==> config.mk <==
export PLATFORM = ihp-sg13g2
export DESIGN_NAME = access_log_writer
export DESIGN_NICKNAME = d
export VERILOG_FILES = /design/src/rtl/access_log_writer.sv
export SDC_FILE = /design/constraint.sdc
export NUM_CORES = 1
export LEC_CHECK = 0
export BUFFER_PORTS_ARGS = -buffer_cell sg13g2_buf_2
export CAP_MARGIN = 20
export CELL_PAD_IN_SITES_DETAIL_PLACEMENT = 0
export CELL_PAD_IN_SITES_GLOBAL_PLACEMENT = 2
export CORE_MARGIN = 25
export CORE_UTILIZATION = 40
export CTS_CLUSTER_DIAMETER = 30
export DETAILED_ROUTE_END_ITERATION = 6
export MAX_ROUTING_LAYER = Metal4
export PLACE_DENSITY = 0.84
export SYNTH_ARGS = -nofsm -noshare
export SYNTH_HDL_FRONTEND = slang
export SYNTH_SLANG_ARGS = --single-unit
==> constraint.sdc <==
create_clock -name clk -period 1.4 [get_ports clk]
set_input_delay 0.14 -clock clk [delete_from_list [all_inputs] [get_ports clk]]
set_output_delay 0.14 -clock clk [all_outputs]
set_load 0.02 [all_outputs]
==> src/rtl/access_log_writer.sv <==
// Purpose: buffers GDP access events in a small FIFO and writes them as {type, addr} entries to consecutive log BRAM addresses.
// Latency: an event sampled at edge N into an empty FIFO pops in cycle N+1 and strobes log_wr from edge N+1 (one cycle).
// Backpressure: log_busy stalls the pop with the head held; a full FIFO drops new events and sets sticky overflow.
module access_log_writer #(
    parameter int LOG_AW     = 10,
    parameter int FIFO_DEPTH = 4,
    parameter int WRAP       = 0
) (
    input  logic              clk,
    input  logic              rst,
    input  logic              enable,
    input  logic              clear,
    input  logic              ev_valid,
    input  logic              ev_write,
    input  logic [15:0]       ev_addr,
    input  logic              log_busy,
    output logic              log_wr,
    output logic [LOG_AW-1:0] log_addr,
    output logic [23:0]       log_data,
    output logic [LOG_AW:0]   entry_count,
    output logic              log_full,
    output logic              overflow
);

    localparam int FAW = $clog2(FIFO_DEPTH);
    localparam logic [LOG_AW:0] CNT_MAX  = {1'b1, {LOG_AW{1'b0}}};
    localparam logic [LOG_AW:0] CNT_LAST = CNT_MAX - (LOG_AW+1)'(1);
    localparam logic [FAW:0]    FIFO_FULL_CNT = {1'b1, {FAW{1'b0}}};

    typedef enum logic {
        ST_RUN  = 1'b0,
        ST_HALT = 1'b1
    } state_t;

    state_t              state_q, state_d;
    logic [LOG_AW-1:0]   wptr_q, wptr_d;
    logic [LOG_AW:0]     cnt_q, cnt_d;
    logic                full_q, full_d;
    logic                ovf_q, ovf_d;
    logic                wr_q, wr_d;
    logic [LOG_AW-1:0]   addr_q, addr_d;
    logic [23:0]         data_q, data_d;
    logic [FAW-1:0]      fifo_rd_q, fifo_rd_d;
    logic [FAW-1:0]      fifo_wr_q, fifo_wr_d;
    logic [FAW:0]        fifo_cnt_q, fifo_cnt_d;
    logic [23:0]         fifo_mem_q [FIFO_DEPTH];

    logic                fifo_empty;
    logic                fifo_full;
    logic                push_req;
    logic                push;
    logic                pop;
    logic [23:0]         ev_entry;
    logic [23:0]         head;

    assign fifo_empty = (fifo_cnt_q == '0);
    assign fifo_full  = (fifo_cnt_q == FIFO_FULL_CNT);
    assign head       = fifo_mem_q[fifo_rd_q];
    assign ev_entry   = {(ev_write ? 8'h01 : 8'h02), ev_addr};

    // Pop only while running and the BRAM port is free; a same-cycle pop frees a slot for the push.
    always_comb begin
        pop      = !clear && (state_q == ST_RUN) && !fifo_empty && !log_busy;
        push_req = ev_valid && enable && !clear;
        push     = push_req && (!fifo_full || pop);
    end

    // Next-state for FIFO pointers, log pointers, counters, flags and the registered write port.
    always_comb begin
        state_d    = state_q;
        wptr_d     = wptr_q;
        cnt_d      = cnt_q;
        full_d     = full_q;
        ovf_d      = ovf_q;
        wr_d       = pop;
        addr_d     = addr_q;
        data_d     = data_q;
        fifo_rd_d  = fifo_rd_q;
        fifo_wr_d  = fifo_wr_q;
        fifo_cnt_d = fifo_cnt_q;

        if (clear) begin
            state_d    = ST_RUN;
            wptr_d     = '0;
            cnt_d      = '0;
            full_d     = 1'b0;
            ovf_d      = 1'b0;
            wr_d       = 1'b0;
            fifo_rd_d  = '0;
            fifo_wr_d  = '0;
            fifo_cnt_d = '0;
        end else begin
            if (push_req && !push) begin
                ovf_d = 1'b1;
            end
            if (push) begin
                fifo_wr_d = fifo_wr_q + FAW'(1);
            end
            if (pop) begin
                fifo_rd_d = fifo_rd_q + FAW'(1);
                addr_d    = wptr_q;
                data_d    = head;
                wptr_d    = wptr_q + LOG_AW'(1);
                if (cnt_q != CNT_MAX) begin
                    cnt_d = cnt_q + (LOG_AW+1)'(1);
                end
                if (cnt_q == CNT_LAST) begin
                    full_d = 1'b1;
                    if (WRAP == 0) begin
                        state_d = ST_HALT;
                    end
                end
            end
            case ({push, pop})
                2'b10:   fifo_cnt_d = fifo_cnt_q + (FAW+1)'(1);
                2'b01:   fifo_cnt_d = fifo_cnt_q - (FAW+1)'(1);
                default: fifo_cnt_d = fifo_cnt_q;
            endcase
        end
    end

    // Control state, counters and the registered BRAM write port, with synchronous reset.
    always_ff @(posedge clk) begin
        if (rst) begin
            state_q    <= ST_RUN;
            wptr_q     <= '0;
            cnt_q      <= '0;
            full_q     <= 1'b0;
            ovf_q      <= 1'b0;
            wr_q       <= 1'b0;
            addr_q     <= '0;
            data_q     <= '0;
            fifo_rd_q  <= '0;
            fifo_wr_q  <= '0;
            fifo_cnt_q <= '0;
        end else begin
            state_q    <= state_d;
            wptr_q     <= wptr_d;
            cnt_q      <= cnt_d;
            full_q     <= full_d;
            ovf_q      <= ovf_d;
            wr_q       <= wr_d;
            addr_q     <= addr_d;
            data_q     <= data_d;
            fifo_rd_q  <= fifo_rd_d;
            fifo_wr_q  <= fifo_wr_d;
            fifo_cnt_q <= fifo_cnt_d;
        end
    end

    // Event storage; contents are only meaningful between the pointers, so no reset is needed.
    always_ff @(posedge clk) begin
        if (push) begin
            fifo_mem_q[fifo_wr_q] <= ev_entry;
        end
    end

    assign log_wr      = wr_q;
    assign log_addr    = addr_q;
    assign log_data    = data_q;
    assign entry_count = cnt_q;
    assign log_full    = full_q;
    assign overflow    = ovf_q;

endmodule

==> results of run 1 <==
stage by stage:
stage | hold WS (ns) | setup slack, ns | utilization [%]
floorplan | 0.269 | 0.256 | -
global placement | 0.282 | 0.0889 | 46.7
detailed placement | 0.290 | 0.0798 | 46.7
CTS | 0.00531 | 0.0960 | 53.4
global route | 0.00293 | 0.00828 | 53.4
finish | 0.0184 | 0.130 | 53.4
critical path: cells and delay by family (launching register included):
kind | cells | cell delay (ns)
buffers and inverters | 2 | 0.30
flip-flops | 1 | 0.19
multiplexers | 1 | 0.20
AND/OR/NAND/NOR | 3 | 0.45
placed cells by master (no fill, tap or decap), types with 6 or more instances in the layout:
master,n
nand2_1,62
nor4_1,11
buf_8,40
nor4_2,6
buf_16,16
buf_2,68
dfrbpq_1,131
xnor2_1,13
nor2_1,30
nand3_1,13
buf_4,7
tielo,6
a21oi_1,37
dlygate4sd3_1,17
nor3_1,10
tiehi,131
buf_1,29
mux2_1,75
inv_1,12
mux4_1,18
worst paths after layout:
| kind | from | endpoint | slack (ns) | depth (start not counted) |
|---|---|---|---|---|
| worst max-delay path | log_full$_SDFFE_PP0P_ | fifo_mem_q[2][4]$_DFFE_PP_ | 0.13 | 6 |
| worst min-delay path | ev_addr[1] | fifo_mem_q[2][1]$_DFFE_PP_ | 0.02 | 2 |
| worst max register to register | log_full$_SDFFE_PP0P_ | fifo_mem_q[2][4]$_DFFE_PP_ | 0.13 | 6 |
| worst min register to register | log_data[2]$_SDFFE_PP0P_ | log_data[2]$_SDFFE_PP0P_ | 0.29 | 2 |
metal layers:
layer / global-route usage [%] / up-vias / share of wire [%]
Metal1: - / 2254 / -
Metal2: 14.2 / 1818 / 54
Metal3: 9.36 / 36 / 44
Metal4: 0.0642 / 0 / 1.2
Metal5: - / - / 0
repair_timing:
item                                    4_1_cts  5_1_grt
setup buffers                                 0        0
hold buffers                                 17        0
endpoints found under the setup margin        0        6
endpoints found under the hold margin        61        0
resized for setup                             0        1
cells by family after synthesis:
| kind of cell | Yosys count | synth area share (%) |
|---|---|---|
| flip-flops | 131 | 57.4 |
| buffers and inverters | 54 | 5.83 |
| multiplexers | 93 | 18.3 |
| other | 2 | 0.130 |
| XOR/XNOR | 17 | 2.21 |
| AO/OA/AOI/OAI | 42 | 3.41 |
| AND/OR/NAND/NOR | 157 | 12.7 |
sequential cells by signal, indices dropped and copies added, names as in the netlist:
name         cells
log_data        18
fifo_cnt_q       3
overflow         1
fifo_wr_q        2
entry_count     11
log_addr        10
fifo_rd_q        2
wptr_q          10
log_full         1
log_wr           1
fifo_mem_q      72
layout make-up:
cell class,instances,area [µm²]
clock buffer,49,1500
sequential,131,6420
clock inverter,3,16.3
inverter,10,56.2
tie,137,994
timing repair buffer,128,1370
multi-input combinational,309,4090
fill,1455,12600
power breakdown:
| part | total, mW | internal [mW] | switching [mW] |
|---|---|---|---|
| sequential | 5.36 | 5.30 | 0.0640 |
| combinational | 0.394 | 0.227 | 0.167 |
| clock | 4.76 | 3.39 | 1.37 |
| total | 10.5 | 8.91 | 1.60 |
==> flow_summary.yaml, run 1 <==
status:
  status: "finished with violations"
  violations: "max-fanout violations"
floorplan:
  fp.dieW_um: 217
  initial_core_util_pct: 41.3
  die-area_mm2: 0.0471
  fp.coreArea_mm2: 0.0271
  num_rows: 43
  tap_cells: 0
  io_pins: 71
  fp.dieH_um: 217
final_layout:
  design_area_mm2: 0.0145
  diodes: 0
  final_net_count: 789
  final_cell_count_no_fill: 767
  area_delta_synth_final_pct: 29.4
  layout-drive-gt1-share_pct: 18.3
synthesis:
  synth_area_leaders: "dfrbpq_1 (57%), mux2_1 (12%), mux4_1 (6.1%)"
  synth-seq-area-share_pct: 57.4
  syn_inst: 496
  synth_most_common_cell: "dfrbpq_1"
  synth.top_cell.area_share_pct: 57.4
  yosys.area.top_type: "dfrbpq_1"
  synth.distinct_cells: 33
  ys_top_cells_by_count: "dfrbpq_1 (131), mux2_1 (75), nand2_1 (62)"
  syn_area_mm2: 0.0112
  syn_area_per_cell_um2: 22.5
  ys.warnings.count: 2
  synth-seq-cells: 131
  synth_ff_type: "dfrbpq_1"
detailed_routing:
  ant_nets: 0
  drc: 0
  drt_wl_total_mm: 19.8
  vias_per_cell: 5.36
  dr_wl_metal4_um: 234
  metal3_length_mm: 8.81
  post_drt_wl_per_cell_um: 25.9
  wirelength_metal2_mm: 10.8
  drt-initial-drc-count: 154
  num_vias: 4108
  drt-pass1-iter-count: 4
sta:
  skew_ns: 0.00376
  worstMarginPinSlew_ns: 0.370
  drv_slew: 0
  max-slew-margin-rel_pct: 85.2
  drv_fanout: 1
  max_freq_mhz: 788
  rsz0062_at_grt: "false"
  finalHoldViolCount: 0
  setup_viol: 0
  period_share_pct: 90.7
  min_period_ns: 1.27
  tns_ns: 0
hold_path:
  min_path_type: "in -> reg"
global_routing:
  grt_pass1_vias: 4625
  grt_pass1_wl_mm: 31.6
  antenna_found_initial: 0
  grt_max_degree: 17
  grtUsageTotal_pct: 8.00
  grt-ovfl-total: 0
worst_setup_path:
  slowest_stage: "mux2_1"
  critical_path_class: "reg -> reg"
  max_stage_delay_ns: 0.20
  cpMostUsedCell: "nor4_2"
  critPathRequiredTime_ns: 1.65
  arrival_ns: 1.52
  crit_fanout: 8
  startpoint_type: "flop"
  end_kind: "flop"
  crit_chain: "nor3_1, nor4_2, nor4_2, buf_8, buf_1, mux2_1"
place:
  hpwl_mm: 14.9
  dp_cells: 698
  port_buffers: 64
  dpl-instance-area_mm2: 0.0127
  place.gp.congestion: 0.617
clock_network:
  cts_root_buf: "buf_8"
  cts_tree: "built"
  cts.clk_slew.worst_paths_ns: 0.03
  htree_levels: 5
  numClockSinks: 131
  numCtsBuffers: 49
  clk_latency_ns: 0.37
  ctsLongestPathBuffers: 3
flow_run:
  drv_cap: 0
pwr:
  p_leak_nw: 887
  powerDensity_mw_per_mm2: 727
  worst_ir_drop_vdd_v: 0.0122
  total_power_mw: 10.5
No activity file was read; power rests on OpenSTA's default activity.
==> run 2: changes to the inputs <==
Settings changed: MAX_ROUTING_LAYER Metal4 to unset.
==> flow_summary.yaml, run 2 (synthesis results as in run 1) <==
final_layout:
  design_area_mm2: 0.0145
  area_delta_synth_final_pct: 29.4
  largest_register_ffs: 72
  nFillCells: 1454
  regArea_mm2: 0.00642
  final_net_count: 789
  regMostFlops: "fifo_mem_q"
  multi_input_area_mm2: 0.00410
  layout_common_cells: "dfrbpq_1 (131), tiehi (131), mux2_1 (75)"
  layout-drive-gt1-share_pct: 18.4
  diodes: 0
detailed_routing:
  drt-initial-drc-count: 159
  top_layer: "Metal4"
  ant_nets: 0
  vias_per_cell: 5.33
  drt-pass1-iter-count: 4
  drt_wl_total_mm: 19.8
  dr_wl_metal4_um: 259
  post_drt_wl_per_cell_um: 25.9
  num_vias: 4087
  wirelength_metal2_mm: 10.8
  drc: 0
  metal3_length_mm: 8.76
sta:
  max_freq_mhz: 802
  skew_ns: 0.0139
  tns_ns: 0
  rsz0062_at_grt: "false"
  hold_ws_ns: 0.0202
  finalHoldViolCount: 0
  drv_fanout: 1
  period_share_pct: 89.0
  drv_slew: 0
  min_period_ns: 1.25
  setup_viol: 0
  worstMarginPinSlew_ns: 0.371
  max-slew-margin-rel_pct: 85.2
worst_setup_path:
  startpoint_type: "flop"
  crit_family: "simple AND/OR/NAND/NOR gates"
  ff2ff_setup_slack_ns: 0.15
  slowest_stage: "nor4_2"
  crit_start: "fifo_cnt_q[2]$_SDFFE_PP0P_"
  end_kind: "flop"
  r2r-end: "fifo_mem_q[2][4]$_DFFE_PP_"
  cpMostUsedCell: "nor4_2"
  max_stage_delay_ns: 0.31
  cp.depth: 6
  rr_worst_depth: 6
  critical_path_class: "reg -> reg"
  rr_startpoint: "fifo_cnt_q[2]$_SDFFE_PP0P_"
  critical_path.endpoint: "fifo_mem_q[2][4]$_DFFE_PP_"
  critPathRequiredTime_ns: 1.65
  crit_chain: "inv_2, nor4_2, nor4_2, buf_8, buf_1, mux2_1"
  arrival_ns: 1.49
  crit_fanout: 8
  path_buf_inv: 3
clock_network:
  clk_latency_ns: 0.37
  postCtsSetupBuffers: 0
  cts_root_buf: "buf_8"
  numClockSinks: 131
  numCtsBuffers: 49
  htree_levels: 5
  cts.clk_slew.worst_paths_ns: 0.03
  cts_tree: "built"
  ctsLongestPathBuffers: 3
floorplan:
  die-area_mm2: 0.0471
  initial_core_util_pct: 41.3
  fp.coreArea_mm2: 0.0271
  num_rows: 43
  io_pins: 71
  tap_cells: 0
  fp.dieH_um: 217
  fp.dieW_um: 217
place:
  place.gp.congestion: 0.500
  dpl-instance-area_mm2: 0.0127
  hpwl_mm: 14.9
  port_buffers: 64
pwr:
  powerDensity_mw_per_mm2: 727
  p_leak_nw: 887
  worst_ir_drop_vdd_v: 0.0123
flow_run:
  drv_cap: 0
hold_path:
  min_path_type: "in -> reg"
  hp-start: "ev_addr[1]"
global_routing:
  grt_max_degree: 17
  grt_pass1_wl_mm: 31.5
  grt_pass1_vias: 4584
  grt-ovfl-total: 0
  antenna_found_initial: 0
  grtUsageTotal_pct: 5.77
status:
  status: "finished with violations"
  violations: "max-fanout violations"
run 2: cell count changes in the layout (fill, tap and decap cells not counted):
| cell | delta |
|---|---|
| nor3_2 | +1 |
| nor3_1 | -1 |
run 2: worst reg2reg max path, stage by stage, from the launching register on:
cell and delay, ns:
dfrbpq_1 0.23, inv_2 0.06, nor4_2 0.31, nor4_2 0.10
buf_8 0.11, buf_1 0.15, mux2_1 0.17
run 2: worst min path at each step:
| stage | endpoint | slack [ns] | cells after the start |
|---|---|---|---|
| final | fifo_mem_q[2][1]$_DFFE_PP_ | 0.02 | 2 |
| after global routing | fifo_mem_q[1][1]$_DFFE_PP_ | 0.01 | 2 |
| after CTS | fifo_mem_q[2][1]$_DFFE_PP_ | 0.005 | 2 |
| after detailed placement | log_addr[9]$_SDFFE_PP0P_ | 0.29 | 2 |
| after global placement | overflow$_SDFFE_PP0P_ | 0.28 | 2 |
| after floorplan | fifo_mem_q[0][10]$_DFFE_PP_ | 0.27 | 1 |
run 2: metrics by stage:
step / setup slack [ns] / total power, mW / instances / utilization (%)
after floorplan: 0.256 / 5.66 / 631 / -
after global placement: 0.0889 / 5.75 / 698 / 46.7
after detailed placement: 0.0798 / 5.76 / 698 / 46.7
after CTS: 0.0960 / 10.6 / 767 / 53.4
after global routing: 0.0316 / 10.8 / 767 / 53.4
final: 0.154 / 10.5 / 767 / 53.4
run 2: area by class of cell:
| type | count | share of cell area (%) |
|---|---|---|
| clock buffers | 49 | 10.4 |
| clock inverters | 3 | 0.113 |
| inverters | 10 | 0.389 |
| multi-input cells | 309 | 28.3 |
| flip-flops and latches | 131 | 44.4 |
| tie cells | 137 | 6.88 |
| repair buffers | 128 | 9.49 |
run 2: report_power, final:
group          switching (mW)  internal (mW)
sequential             0.0641           5.30
combinational           0.167          0.227
clock                    1.37           3.39
run 2: timing repair:
item | CTS | global route
hold endpoints to repair | 61 | 0
hold buffers | 17 | 0
endpoints found under the setup margin | 0 | 13
gates resized for setup | 0 | 2
run 2: metal layers:
| layer | GRT usage [%] | up-vias |
|---|---|---|
| Metal1 | - | 2254 |
| Metal2 | 14.2 | 1795 |
| Metal3 | 9.33 | 38 |
| Metal4 | 0.0642 | 0 |
| Metal5 | 0 | - |
==> run 3: changes to the inputs <==
Settings changed: RECOVER_POWER set to 50, SLEW_MARGIN set to 10.
==> flow_summary.yaml, run 3 (synthesis results as in run 1) <==
pwr:
  p_leak_nw: 888
  worst_ir_drop_vdd_v: 0.0127
  total_power_mw: 10.5
  powerDensity_mw_per_mm2: 733
detailed_routing:
  vias_per_cell: 5.32
  drt-initial-drc-count: 177
  num_vias: 4083
  drt-pass1-iter-count: 4
  ant_nets: 0
  drc: 0
  post_drt_wl_per_cell_um: 25.8
  drt_wl_total_mm: 19.8
clock_network:
  cts.clk_slew.worst_paths_ns: 0.03
  numCtsBuffers: 49
  ctsLongestPathBuffers: 3
  postCtsSetupBuffers: 0
  cts_root_buf: "buf_8"
  numClockSinks: 131
  clk_latency_ns: 0.37
  htree_levels: 5
  cts_tree: "built"
final_layout:
  regMostFlops: "fifo_mem_q"
  nFillCells: 1464
  post-route-util_pct: 53.0
  area_delta_synth_final_pct: 28.5
  largest_register_ffs: 72
  diodes: 0
  layout-drive-gt1-share_pct: 12.6
  layout_common_cells: "dfrbpq_1 (131), tiehi (131), mux2_1 (75)"
  final_net_count: 789
flow_run:
  drv_cap: 0
floorplan:
  tap_cells: 0
  io_pins: 71
  num_rows: 43
  fp.dieH_um: 217
  initial_core_util_pct: 41.3
  fp.coreArea_mm2: 0.0271
  fp.dieW_um: 217
  die-area_mm2: 0.0471
worst_setup_path:
  rr_worst_depth: 6
  crit_fanout: 8
  critical_path_class: "reg -> reg"
  arrival_ns: 1.52
  end_kind: "flop"
  startpoint_type: "flop"
  r2r-end: "fifo_mem_q[2][4]$_DFFE_PP_"
  rr_startpoint: "fifo_cnt_q[2]$_SDFFE_PP0P_"
  ff2ff_setup_slack_ns: 0.13
  critPathRequiredTime_ns: 1.65
global_routing:
  grt-ovfl-total: 0
  grt_util_metal3_pct: 9.33
  use_metal4_pct: 0.0642
  grt_pass1_vias: 4584
  use_metal2_pct: 14.2
  grt_pass1_wl_mm: 31.5
  antenna_found_initial: 0
  busiest_layer: "Metal2"
  grtUsageTotal_pct: 5.77
  grt_max_degree: 17
status:
  violations: "max-fanout violations"
  status: "finished with violations"
hold_path:
  hp-start: "ev_addr[1]"
  hold_depth: 2
  whs_endpoint: "fifo_mem_q[2][1]$_DFFE_PP_"
  min_path_type: "in -> reg"
sta:
  skew_ns: 0.0138
  max-slew-margin-rel_pct: 85.8
  period_share_pct: 90.8
  drv_fanout: 1
  finalHoldViolCount: 0
  min_period_ns: 1.27
  max_freq_mhz: 786
  tns_ns: 0
  setup_viol: 0
  worstMarginPinSlew_ns: 0.356
  drv_slew: 0
  rsz0062_at_grt: "false"
place:
  hpwl_mm: 14.9
  place.gp.congestion: 0.500
  port_buffers: 64
[run 3: changes by cell type in the layout (fill, tap and decap cells not counted)]
cell,previous run,this run
buf_1,29,72
buf_2,68,27
buf_4,7,6
buf_8,40,39
inv_1,12,13
inv_2,1,0
[run 3: power breakdown]
| part | switching [mW] | internal [mW] |
|---|---|---|
| sequential | 0.0639 | 5.30 |
| combinational | 0.167 | 0.225 |
| clock | 1.38 | 3.39 |
| total | 1.61 | 8.91 |
[run 3: how the worst max path moves through the flow]
| stage | endpoint | startpoint |
|---|---|---|
| after floorplan | fifo_mem_q[0][10]$_DFFE_PP_ | log_full$_SDFFE_PP0P_ |
| after global placement | fifo_mem_q[2][4]$_DFFE_PP_ | clear |
| after detailed placement | fifo_mem_q[2][4]$_DFFE_PP_ | clear |
| after CTS | fifo_mem_q[1][4]$_DFFE_PP_ | log_full$_SDFFE_PP0P_ |
| after global routing | wptr_q[9]$_SDFFE_PP0P_ | log_full$_SDFFE_PP0P_ |
| final | fifo_mem_q[2][4]$_DFFE_PP_ | fifo_cnt_q[2]$_SDFFE_PP0P_ |
[run 3: final cells by class]
| type | count | area [µm²] | area share [%] |
|---|---|---|---|
| Sequential cell | 131 | 6420 | 44.7 |
| Multi-Input combinational cell | 309 | 4100 | 28.5 |
| Clock buffer | 49 | 1500 | 10.5 |
| Timing Repair Buffer | 128 | 1270 | 8.87 |
| Tie cell | 137 | 994 | 6.92 |
| Inverter | 10 | 54.4 | 0.379 |
| Clock inverter | 3 | 16.3 | 0.114 |
[run 3: worst max-delay path, stage by stage, from the launching register on]
cell and delay, ns:
dfrbpq_1 0.22, inv_1 0.09, nor4_2 0.32, nor4_2 0.10, buf_8 0.11, buf_1 0.15, mux2_1 0.16
[run 3: per-layer routing]
layer	share of wire [%]	up-vias	wire, µm
Metal1	-	2253	-
Metal2	54	1786	10800
Metal3	44	44	8740
Metal4	1.5	0	301
Metal5	0	-	0
[run 3: timing repair]
action,CTS,global route
endpoints found under the setup margin,0,13
hold endpoints to repair,61,0
gates resized for setup,0,2
hold buffers,17,0
[run 3: through the flow]
stage / hold slack [ns] / setup WS, ns / instance area [µm²] / instances
after floorplan: 0.269 / 0.256 / 12200 / 631
after global placement: 0.282 / 0.0889 / 12700 / 698
after detailed placement: 0.290 / 0.0798 / 12700 / 698
after CTS: 0.00531 / 0.0960 / 14400 / 767
after global routing: 0.0135 / 0.0211 / 14400 / 767
final: 0.0201 / 0.128 / 14400 / 767
